--- src/rtl/alu_sequencer.sv ---
`default_nettype none
// ============================================================================
//  Module      : alu_sequencer
//  Description : Byte-stream instruction sequencer for an external 8-bit
//                combinational ALU. Holds a 4 x 8-bit register file, presents
//                registered operands/opcode to the ALU, writes results back
//                and emits register contents over a valid/ready output port.
//
//  Instruction byte: [7:5] op, [4:3] rd, [2:1] rs, [0] imm
//    op 000..100 : ALU ADD/SUB/AND/OR/NOT (imm=1 -> operand B is next byte)
//    op 101      : LDI  R[rd] = next byte
//    op 110      : HALT (only reset exits)
//    op 111      : OUT  R[rs]
//
//  Ports:
//    clk, rst_n                  clock / asynchronous active-low reset
//    instr_data/valid/ready      instruction byte stream (valid/ready)
//    alu_a, alu_b, alu_opcode    registered ALU operands and opcode
//    alu_result                  combinational ALU result
//    wb_valid/addr/data          one-cycle write-back report
//    out_data/valid/ready        OUT instruction data port (valid/ready)
//    halted                      sequencer is in HALT
//    flag_z, flag_n              zero/negative flags (SEQ_FLAGS_EN only)
//
//  Optional feature macro: SEQ_FLAGS_EN
//
//  Revision    : 1.0 - initial release
// ============================================================================
module alu_sequencer #(
    parameter logic [7:0] REG_INIT      = 8'h00,
    parameter bit         OUT_HOLD_ZERO = 1'b1
) (
    input  logic       clk,
    input  logic       rst_n,
    input  logic [7:0] instr_data,
    input  logic       instr_valid,
    output logic       instr_ready,
    output logic [7:0] alu_a,
    output logic [7:0] alu_b,
    output logic [2:0] alu_opcode,
    input  logic [7:0] alu_result,
    output logic       wb_valid,
    output logic [1:0] wb_addr,
    output logic [7:0] wb_data,
    output logic [7:0] out_data,
    output logic       out_valid,
    input  logic       out_ready,
`ifdef SEQ_FLAGS_EN
    output logic       flag_z,
    output logic       flag_n,
`endif
    output logic       halted
);

    localparam logic [2:0] c_OP_LDI  = 3'b101;
    localparam logic [2:0] c_OP_HALT = 3'b110;
    localparam logic [2:0] c_OP_OUT  = 3'b111;

    typedef enum logic [2:0] {
        S_FETCH = 3'd0,
        S_IMM   = 3'd1,
        S_EXEC  = 3'd2,
        S_WB    = 3'd3,
        S_OUTW  = 3'd4,
        S_HALT  = 3'd5
    } state_t;

    state_t     r_state;
    state_t     w_next;

    logic [7:0] r_regs [4];
    logic [2:0] r_op;
    logic [1:0] r_rd;
    logic [7:0] r_alu_a;
    logic [7:0] r_alu_b;
    logic [2:0] r_alu_op;
    logic [1:0] r_wb_addr;
    logic [7:0] r_wb_data;
    logic [7:0] r_out_data;
    logic       r_out_valid;

    // Fields of the incoming byte (decoded only while in FETCH)
    logic [2:0] w_in_op;
    logic [1:0] w_in_rd;
    logic [1:0] w_in_rs;
    logic       w_in_imm;
    logic       w_xfer;

    assign w_in_op  = instr_data[7:5];
    assign w_in_rd  = instr_data[4:3];
    assign w_in_rs  = instr_data[2:1];
    assign w_in_imm = instr_data[0];
    assign w_xfer   = instr_valid & instr_ready;

    // ------------------------------------------------------------------
    // State register
    // ------------------------------------------------------------------
    always_ff @(posedge clk or negedge rst_n) begin
        if (!rst_n) begin
            r_state <= S_FETCH;
        end else begin
            r_state <= w_next;
        end
    end

    // ------------------------------------------------------------------
    // Next-state and state-decoded outputs
    // ------------------------------------------------------------------
    always_comb begin
        w_next      = r_state;
        instr_ready = 1'b0;
        wb_valid    = 1'b0;
        halted      = 1'b0;
        case (r_state)
            S_FETCH: begin
                instr_ready = 1'b1;
                if (w_xfer) begin
                    if (w_in_op == c_OP_HALT)      w_next = S_HALT;
                    else if (w_in_op == c_OP_OUT)  w_next = S_OUTW;
                    else if (w_in_op == c_OP_LDI)  w_next = S_IMM;
                    else if (w_in_imm)             w_next = S_IMM;
                    else                           w_next = S_EXEC;
                end
            end
            S_IMM: begin
                instr_ready = 1'b1;
                if (w_xfer) begin
                    w_next = (r_op == c_OP_LDI) ? S_WB : S_EXEC;
                end
            end
            S_EXEC:  w_next = S_WB;
            S_WB: begin
                wb_valid = 1'b1;
                w_next   = S_FETCH;
            end
            S_OUTW: begin
                if (out_ready) w_next = S_FETCH;
            end
            S_HALT:  halted = 1'b1;
            default: w_next = S_FETCH;
        endcase
    end

    // ------------------------------------------------------------------
    // Datapath: register file, ALU operand registers, write-back, OUT port
    // ------------------------------------------------------------------
    always_ff @(posedge clk or negedge rst_n) begin
        if (!rst_n) begin
            for (int i = 0; i < 4; i++) r_regs[i] <= REG_INIT;
            r_op        <= 3'd0;
            r_rd        <= 2'd0;
            r_alu_a     <= 8'h00;
            r_alu_b     <= 8'h00;
            r_alu_op    <= 3'd0;
            r_wb_addr   <= 2'd0;
            r_wb_data   <= 8'h00;
            r_out_data  <= 8'h00;
            r_out_valid <= 1'b0;
        end else begin
            case (r_state)
                S_FETCH: begin
                    if (w_xfer) begin
                        r_op <= w_in_op;
                        r_rd <= w_in_rd;
                        if (w_in_op == c_OP_OUT) begin
                            r_out_data  <= r_regs[w_in_rs];
                            r_out_valid <= 1'b1;
                        end else if (w_in_op < c_OP_LDI && !w_in_imm) begin
                            r_alu_a  <= r_regs[w_in_rd];
                            r_alu_b  <= r_regs[w_in_rs];
                            r_alu_op <= w_in_op;
                        end
                    end
                end
                S_IMM: begin
                    if (w_xfer) begin
                        if (r_op == c_OP_LDI) begin
                            r_regs[r_rd] <= instr_data;
                            r_wb_addr    <= r_rd;
                            r_wb_data    <= instr_data;
                        end else begin
                            r_alu_a  <= r_regs[r_rd];
                            r_alu_b  <= instr_data;
                            r_alu_op <= r_op;
                        end
                    end
                end
                S_EXEC: begin
                    // Result is captured unmodified; wrap happens in the ALU.
                    r_regs[r_rd] <= alu_result;
                    r_wb_addr    <= r_rd;
                    r_wb_data    <= alu_result;
                end
                S_OUTW: begin
                    if (out_ready) r_out_valid <= 1'b0;
                end
                default: ;
            endcase
        end
    end

`ifdef SEQ_FLAGS_EN
    logic r_flag_z;
    logic r_flag_n;

    always_ff @(posedge clk or negedge rst_n) begin
        if (!rst_n) begin
            r_flag_z <= 1'b0;
            r_flag_n <= 1'b0;
        end else if (r_state == S_EXEC) begin
            r_flag_z <= (alu_result == 8'h00);
            r_flag_n <= alu_result[7];
        end
    end

    assign flag_z = r_flag_z;
    assign flag_n = r_flag_n;
`endif

    assign alu_a      = r_alu_a;
    assign alu_b      = r_alu_b;
    assign alu_opcode = r_alu_op;
    assign wb_addr    = r_wb_addr;
    assign wb_data    = r_wb_data;
    assign out_valid  = r_out_valid;
    // Optionally blank the data bus whenever no OUT transfer is offered
    assign out_data   = (OUT_HOLD_ZERO && !r_out_valid) ? 8'h00 : r_out_data;

endmodule
`default_nettype wire

--- config.mk ---
export PLATFORM = asap7
export DESIGN_NAME = alu_sequencer
export DESIGN_NICKNAME = d
export VERILOG_FILES = /design/src/rtl/alu_sequencer.sv
export SDC_FILE = /design/constraint.sdc
export NUM_CORES = 1
export LEC_CHECK = 0
export ABC_AREA = 1
export BUFFER_PORTS_ARGS = -buffer_cell BUFx2_ASAP7_75t_R
export CAP_MARGIN = 30
export CELL_PAD_IN_SITES_DETAIL_PLACEMENT = 1
export CELL_PAD_IN_SITES_GLOBAL_PLACEMENT = 1
export CORE_MARGIN = 0.75
export CORE_UTILIZATION = 30
export CORNER = BC
export DETAILED_ROUTE_END_ITERATION = 8
export PLACE_DENSITY = 0.62
export SETUP_SLACK_MARGIN = 40.0
export SLEW_MARGIN = 10
export SYNTH_ARGS = -nofsm -noshare
export SYNTH_HDL_FRONTEND = slang
export SYNTH_SLANG_ARGS = --single-unit
--- constraint.sdc ---
# times in ps, capacitances in fF
create_clock -name clk -period 180 [get_ports clk]
set_input_delay 36 -clock clk [delete_from_list [all_inputs] [get_ports clk]]
set_output_delay 36 -clock clk [all_outputs]
set_load 10 [all_outputs]
# Word level (Yosys, flattened, before mapping)

Cells that the tools add are included.

Divide/modulo/power cells: 0
Shift operators: 0
Magnitude comparators: 5
Multiplexer cells: 57
$mul: 0
Bitwise gates (word level): 5
Reductions and logical operators: 14
$add $sub $neg: 0
Equality and inequality tests: 17

Operators with widths:

| cell                 | number |
|---|---|
| $mux W8              | 20 |
| $bwmux W32           | 2 |
| $mux W32             | 2 |
| $pmux W32 S2         | 1 |
| $bmux W8 S2          | 3 |
| $pmux W8 S2          | 3 |
| $mux W3              | 10 |
| $eq A3 B3 Y1 const B | 6 |
| $demux W8 S2         | 1 |
| $ne A2 B2 Y1 const B | 8 |
| $pmux W3 S5          | 1 |
| $ge A3 B3 Y1 const B | 3 |
| $not A2 Y3           | 3 |
| $mux W2              | 4 |
| $reduce_and A4 Y1    | 2 |
| $mux W1              | 7 |
| $eq A3 B2 Y1 const B | 2 |
| $pmux W3 S2          | 1 |
| $reduce_and A3 Y1    | 2 |
| $reduce_and A6 Y1    | 1 |
| $reduce_bool A2 Y1   | 3 |
| $pmux W2 S2          | 1 |
| $eq A3 B1 Y1 const B | 1 |
| $logic_not A3 Y1     | 1 |
| other kinds (9)      | 10 |

Flip-flop bits (word level): 78
Input port bits: 20
Memory bits (writable): 0
Logic and storage cells: 112
Memory bits (read-only): 0
Memories: 0
Bits in latches: 0
Output and inout bits: 41

# Longest topological paths before layout

Gate-level depths: netlist of the first run.

Depth in word-level cells: 9
Depth in mapped cells: 10
Mapped depth without buffers: 7

# Worst setup path before layout of the first run

Ideal clock, no wire load.

Path kind: reg2reg
From: register r_state[1]
To: register r_regs[0] (netlist name)
Buffers on the path: 2
Path slack: -24.3 ps
Stages on the path, launching flop included: 9
Setup time: 15.0 ps
Data required time: 165.0 ps
Arrival: 189.3 ps
Cells stage by stage: DFFASRHQNx1 > BUFx6f > INVx2 > NAND3x2 > OAI21x1 > NAND2x2 > BUFx6f > OAI21x1 > NAND2x2

Cells in the longest elaborated chain, start to end: 6
Elaborated cells on any way between the ends: 11
Those cells by class: 4 x eq/ne; 2 x mux; 1 x bitwise; 4 x reduce/logical

Ends and longest elaborated chain:

| item                                             | line     | source |
|---|---|---|
| from (decl)                                      | 68       | `state_t r_state;` |
| from (signal assigned)                           | 102      | `r_state <= w_next;` |
| $eq A3 B1 Y1 or $logic_not A3 Y1 (tied branches) | 114, 160 |  |
| $reduce_or A2 Y1 (no line)                       | -        |  |
| $mux W1                                          | 114      | `case (r_state)` |
| $and A1 B1 Y1                                    | 93       | `assign w_xfer = instr_valid & instr_ready;` |
| $ne A2 B2 Y1 (no line)                           | -        |  |
| $reduce_and A3 Y1 (no line)                      | -        |  |
| to (signal, indexed assignment)                  | 178      | `r_regs[r_rd] <= instr_data;` |
| to (signal, indexed assignment)                  | 190      | `r_regs[r_rd] <= alu_result;` |
| to (decl)                                        | 71       | `logic [7:0] r_regs [4];` |

Parallel ways exist; a longest one is shown, timed or not.
A chain may end at the register's enable or synchronous reset.

# Worst setup path in the final report of the first run

From: register r_state[1]
To: register r_regs[4] (netlist name)

Same word-level chain as after synthesis.

==> flow_metrics.py, run 1 <==
metrics = {
    "cells_and_area": {
        "stdcell_area_sq_um": 119,
        "post-route-util_pct": 43.3,
        "antenna_cells": 0,
        "drive_above_1_share_pct": 38.4,
        "layout.nets": 926,
        "final_cell_mix": "95 x BUFx3, 90 x AOI21x1, 89 x BUFx6f",
        "final_common_cell": "BUFx3",
        "syn_to_final_growth_pct": 41.4,
    },
    "floorplan": {
        "die_h_um": 18.3,
        "die_w_um": 18.3,
        "design.die.area_sq_um": 334,
        "initial_core_util_pct": 30.7,
        "ioPinCount": 61,
        "core-area_sq_um": 276,
        "rows": 61,
    },
    "setup_path": {
        "critPathRequiredTime_ps": 216,
        "path_delay_family": "buffers and inverters",
        "crit_buf_inv": 6,
        "critPathMostFrequentCell": "BUFx6f",
        "rr_worst_depth": 11,
        "cp-end-kind": "register",
        "cpPeakStageDelay_ps": 49,
        "crit_arrival_ps": 246,
        "crit_chain": "BUFx3 > INVx4 > BUFx6f > NAND3x2 > BUFx6f > BUFx6f > NAND2x2 > OAI21x1 > BUFx3 > NAND3x1 > NAND2x2",
        "crit_cells": 11,
        "cp_max_fo": 5,
        "crit_slowest_cell": "DFFASRHQNx1",
        "critPathLaunchType": "register",
        "worstSetupPathType": "register to register",
    },
    "clocking": {
        "clock_latency_ps": 50,
        "ctsHtreeMaxLevel": 3,
        "cts_tree": "built",
        "cts_inserted_buffers": 9,
        "clock-sinks": 78,
        "clk_pin_slew_worst_paths_ps": 23,
        "clock_path_buffers": 2,
        "cts.root.buffer_cell": "BUFx4",
    },
    "placement": {
        "place_area_sq_um": 100,
        "dp_hpwl_um": 1550,
        "port_buffers": 60,
        "gp_congestion": 0.558,
    },
    "timing": {
        "tightestPinTransition_ps": 202,
        "hold_ws_ps": 7.81,
        "setup_viol": 85,
        "rsz0062_at_grt": "true",
        "max_freq_ghz": 4.75,
        "clock_skew_ps": 5.00,
        "finalCritPeriodShare_pct": 117,
        "period_needed_ps": 211,
        "maxSlewViolCount": 0,
        "fin_setup_tns_ps": -1684,
        "hold_viol": 0,
        "timing.final.ws_setup_ps": -30.7,
        "slew_headroom_pct": 36.8,
    },
    "outcome": {
        "violations": "negative setup slack",
        "outcome": "complete, but fails checks",
    },
    "global_route": {
        "grt_pass1_wl_um": 3370,
        "grt_overflow_total": 0,
        "track_usage_pct": 8.02,
        "grt_pass1_vias": 6066,
        "grt_max_degree": 56,
    },
    "power": {
        "max-vdd-ir-drop_v": 0.0152,
        "total_power_mw": 6.92,
        "p_leak_nw": 68.8,
        "p_per_area_nw_per_um2": 57900,
    },
    "route": {
        "vias_per_cell": 6.23,
        "drc": 0,
        "vias": 6432,
        "drtIter0Drc": 58,
        "first_pass_iters": 3,
        "ant_nets": 0,
        "routedWlPerCell_um": 2.11,
        "postRouteWirelength_um": 2180,
    },
    "run": {
        "cap_violations": 0,
    },
    "worst_hold_path": {
        "hp-class": "input port to async pin",
    },
    "logic_synthesis": {
        "synth.distinct_cells": 23,
        "synth_area_sq_um": 84.5,
        "synth_cells": 642,
        "ys_seq_area_share_pct": 35.0,
        "syn_area_per_cell_sq_um": 0.132,
        "yosysWarnings": 1,
        "synth-seq-cells": 78,
    },
}
==> metrics by stage <==
step | setup slack (ps) | instances
floorplan | -21.2 | 719
global placement | -9.48 | 930
detailed placement | -10.5 | 930
CTS | -30.0 | 1006
global route | -36.4 | 1032
finish | -30.7 | 1032
==> cell families (layout without fill, tap and decap cells) <==
kind of cell,Yosys count,after routing,synth area share [%]
AO/OA/AOI/OAI,211,211,28.1
buffers and inverters,136,326,9.32
flip-flops,78,78,35.0
other,1,78,0.0518
AND/OR/NAND/NOR,216,217,27.5
==> synth_stat cells (all sizes together) <==
cell type,count,area [sq um]
DFFASRHQN,78,29.6
AO21,28,2.45
NAND3,35,5.74
NAND2,74,8.05
AOI22,2,0.292
AOI21,90,10.5
AND3,5,0.437
NOR2,96,8.40
AND2,4,0.350
INV,95,4.24
OA211,1,0.117
AND4,1,0.102
NOR3,1,0.160
OAI21,85,9.91
BUF,41,3.63
TIEHI,1,0.0437
OA21,5,0.510
==> sequential cells by signal, summed over array words and instances (netlist names), 3 cells and up <==
signal,flops
r_state,3
alu_b,8
r_regs,32
alu_a,8
alu_opcode,3
wb_data,8
r_out_data,8
r_op,3
==> final cells by class <==
class | instances | area (sq um)
Inverter | 95 | 4.65
Tie cell | 78 | 3.41
Fill cell | 1732 | 156
Sequential cell | 78 | 29.6
Timing Repair Buffer | 216 | 25.8
Multi-Input combinational cell | 428 | 50.9
Clock buffer | 11 | 1.22
Tap cell | 122 | 3.56
Clock inverter | 4 | 0.365
==> where the power goes <==
| part | switching [mW] | internal, mW | total, mW |
|---|---|---|---|
| Sequential | 0.301 | 1.09 | 1.39 |
| Combinational | 2.90 | 2.19 | 5.10 |
| Clock | 0.255 | 0.179 | 0.434 |
==> what timing repair did <==
item,CTS,global route
endpoints found under the setup margin,119,119
hold endpoints to repair,0,3
cloned,11,1
resized for setup,210,40
pin swaps,44,48
setup buffers,50,24
hold buffers,0,1
==> tightest hold or removal path, stage by stage <==
cell	delay, ps
BUFx2	10
BUFx2	13
BUFx6f	18
==> metal layers <==
layer	vias up	track usage (%)	wire (um)
M5	0	2.05	49
M1	2489	-	-
M7	-	0	0
M6	0	0	0
M3	199	16.2	1100
M4	50	1.23	81
M2	3694	19.6	942
==> final timing paths <==
check                      slack (ps)          to       start
max                               -31   r_regs[4]  r_state[1]
min                                 8  wb_data[4]       rst_n
max reg2reg                       -31   r_regs[4]  r_state[1]
min reg2reg                        49  wb_data[6]  wb_data[6]
max in group asynchronous         106    alu_b[4]       rst_n
min in group clk                   14   out_valid   out_ready
Power figures use the tool's default switching activity.
==> inputs of run 2 (changes only) <==
==> constraint.sdc (replaced) <==
# times in ps, capacitances in fF
create_clock -name clk -period 180 [get_ports clk]
set_input_delay 27 -clock clk [delete_from_list [all_inputs] [get_ports clk]]
set_output_delay 27 -clock clk [all_outputs]
set_load 10 [all_outputs]
==> run 2 against run 1 <==
The run still ends with negative setup slack unresolved. Sequential power about the same. Flip-flop and latch count unchanged. Setup slack improved by 14 ps. Non-clock buffer count decreased by 27. Die area unchanged. Critical path depth decreased by 2. Hold slack got worse by 2.7 ps. Global-route usage decreased by 0.17 points. Largest cell class unchanged. Largest power group unchanged.
==> flow_metrics.py, run 2 (synthesized netlist as in run 1, its figures left out) <==
metrics = {
    "outcome": {
        "outcome": "complete, but fails checks",
        "violations": "negative setup slack",
    },
    "route": {
        "ant_nets": 0,
        "routedWlPerCell_um": 2.09,
        "vias": 6225,
        "drc": 0,
        "first_pass_iters": 3,
        "postRouteWirelength_um": 2100,
        "drtIter0Drc": 61,
        "vias_per_cell": 6.20,
    },
    "setup_path": {
        "reg2reg_from": "r_state[2]",
        "reg2reg_setup_slack_ps": -16,
        "crit_slowest_cell": "DFFASRHQNx1",
        "crit_cells": 9,
        "crit_arrival_ps": 231,
        "critPathLaunchType": "register",
        "cp-end-kind": "register",
        "path_delay_family": "buffers and inverters",
        "crit_chain": "BUFx6f > BUFx6f > NAND3x2 > BUFx3 > AOI21x1 > BUFx6f > BUFx12f > NAND3x1 > NAND2x2",
        "critPathRequiredTime_ps": 215,
        "r2r_end": "r_regs[17]",
        "crit_buf_inv": 5,
        "cpPeakStageDelay_ps": 47,
        "cp-endpoint": "r_regs[17]",
        "worstSetupPathType": "register to register",
        "rr_worst_depth": 9,
        "critPathMostFrequentCell": "BUFx6f",
        "cp_max_fo": 7,
        "cp-startpoint": "r_state[2]",
    },
    "clocking": {
        "clock_latency_ps": 50,
        "clock_path_buffers": 2,
        "cts_tree": "built",
        "ctsHtreeMaxLevel": 3,
        "cts_inserted_buffers": 9,
        "clock-sinks": 78,
        "clk_pin_slew_worst_paths_ps": 21,
        "cts.root.buffer_cell": "BUFx4",
    },
    "timing": {
        "slew_headroom_pct": 71.1,
        "maxSlewViolCount": 0,
        "finalCritPeriodShare_pct": 109,
        "period_needed_ps": 196,
        "fin_setup_tns_ps": -663,
        "max_freq_ghz": 5.09,
        "tightestPinTransition_ps": 92.4,
        "timing.final.ws_setup_ps": -16.5,
        "setup_viol": 73,
        "hold_viol": 0,
        "clock_skew_ps": 3.91,
        "rsz0062_at_grt": "true",
    },
    "floorplan": {
        "ioPinCount": 61,
        "initial_core_util_pct": 30.7,
        "die_w_um": 18.3,
        "rows": 61,
        "die_h_um": 18.3,
        "design.die.area_sq_um": 334,
        "core-area_sq_um": 276,
    },
    "placement": {
        "port_buffers": 60,
        "dp_hpwl_um": 1590,
        "dp_slack_ps": -7.17,
        "gp_congestion": 0.554,
    },
    "power": {
        "max-vdd-ir-drop_v": 0.0125,
        "p_leak_nw": 63.6,
        "power.share.sequential_pct": 21.0,
        "switching_share_pct": 50.4,
        "p_clk_share_pct": 6.9,
        "power_frac_comb_pct": 72.1,
        "switchingPower_mw": 3.33,
        "intPower_mw": 3.28,
        "p_per_area_nw_per_um2": 57600,
    },
    "cells_and_area": {
        "antenna_cells": 0,
        "largest_reg_flops": 32,
        "layout.nets": 898,
        "drive_above_1_share_pct": 34.8,
        "regMostFlops": "r_regs",
        "fill_cells": 1713,
        "syn_to_final_growth_pct": 35.7,
        "final_common_cell": "AOI21x1",
        "final_cell_mix": "90 x AOI21x1, 85 x OAI21x1, 83 x BUFx3",
    },
    "run": {
        "cap_violations": 0,
    },
    "global_route": {
        "grt_pass1_wl_um": 3310,
        "grt_max_degree": 28,
        "track_usage_pct": 7.86,
        "grt_overflow_total": 0,
        "grt_pass1_vias": 6087,
    },
    "worst_hold_path": {
        "hp-class": "input port to async pin",
    },
}
run 2: cell count changes in the layout (fill, tap and decap cells not counted), sizes merged:
cell / delta
BUF: -25
INV: -2
NAND2: -1
run 2: per-layer routing:
metal | global-route usage (%) | vias up | routed length [um]
M6 | 0 | 0 | 0
M1 | - | 2438 | -
M2 | 19.1 | 3539 | 906
M5 | 1.98 | 0 | 46
M3 | 15.9 | 204 | 1050
M4 | 1.40 | 44 | 92
M7 | 0 | - | 0
run 2: timing repair:
action | in CTS | in global routing
pin swaps | 35 | 15
hold buffers | 2 | 0
setup buffers | 42 | 11
endpoints found under the hold margin | 13 | 0
cloned | 6 | 1
resized for setup | 194 | 24
endpoints found under the setup margin | 119 | 119
run 2: worst min-delay path by stage:
stage,slack [ps],start,end,cells after the start
2_1_floorplan,10,rst_n,alu_a[0],0
3_3_place_gp,37,rst_n,r_regs[28],1
3_5_place_dp,37,rst_n,r_regs[25],1
4_1_cts,4,rst_n,alu_a[2],3
5_1_grt,5,rst_n,alu_a[5],3
6_report,5,rst_n,alu_a[0],3
run 2: power groups by stage:
stage                     sequential [mW]  combinational, mW  clock [mW]
final                                1.39               4.76       0.454
after global routing                 1.41               4.95       0.477
after CTS                            1.37               4.62       0.460
after detailed placement             1.37               3.81           0
after global placement               1.37               3.79           0
after floorplan                      1.33               3.13           0
run 2: worst register-to-register path: stages, from the launching register on:
cell	delay, ps
DFFASRHQNx1	47
BUFx6f	18
BUFx6f	14
NAND3x2	10
BUFx3	17
AOI21x1	10
BUFx6f	19
BUFx12f	25
NAND3x1	14
NAND2x2	9
run 2: cell type report:
cell class              count  area [sq um]  share of cell area, %
clock buffers              13          1.53                   1.33
clock inverters             2         0.175                  0.153
inverters                  95          4.62                   4.03
multi-input cells         427          49.6                   43.3
flip-flops and latches     78          29.6                   25.8
well taps                 122          3.56                   3.10
tie cells                  78          3.41                   2.97
repair buffers            189          22.2                   19.3
run 2: through the flow:
stage / cells / util [%] / total power [mW] / hold WS (ps) / cell area, sq um
2_1_floorplan: 719 / - / 4.46 / 10.1 / 89.0
3_3_place_gp: 927 / 36.2 / 5.17 / 37.3 / 99.9
3_5_place_dp: 927 / 36.2 / 5.19 / 37.0 / 99.9
4_1_cts: 992 / 40.6 / 6.45 / 4.47 / 112
5_1_grt: 1004 / 41.6 / 6.84 / 5.20 / 115
6_report: 1004 / 41.6 / 6.60 / 5.13 / 115
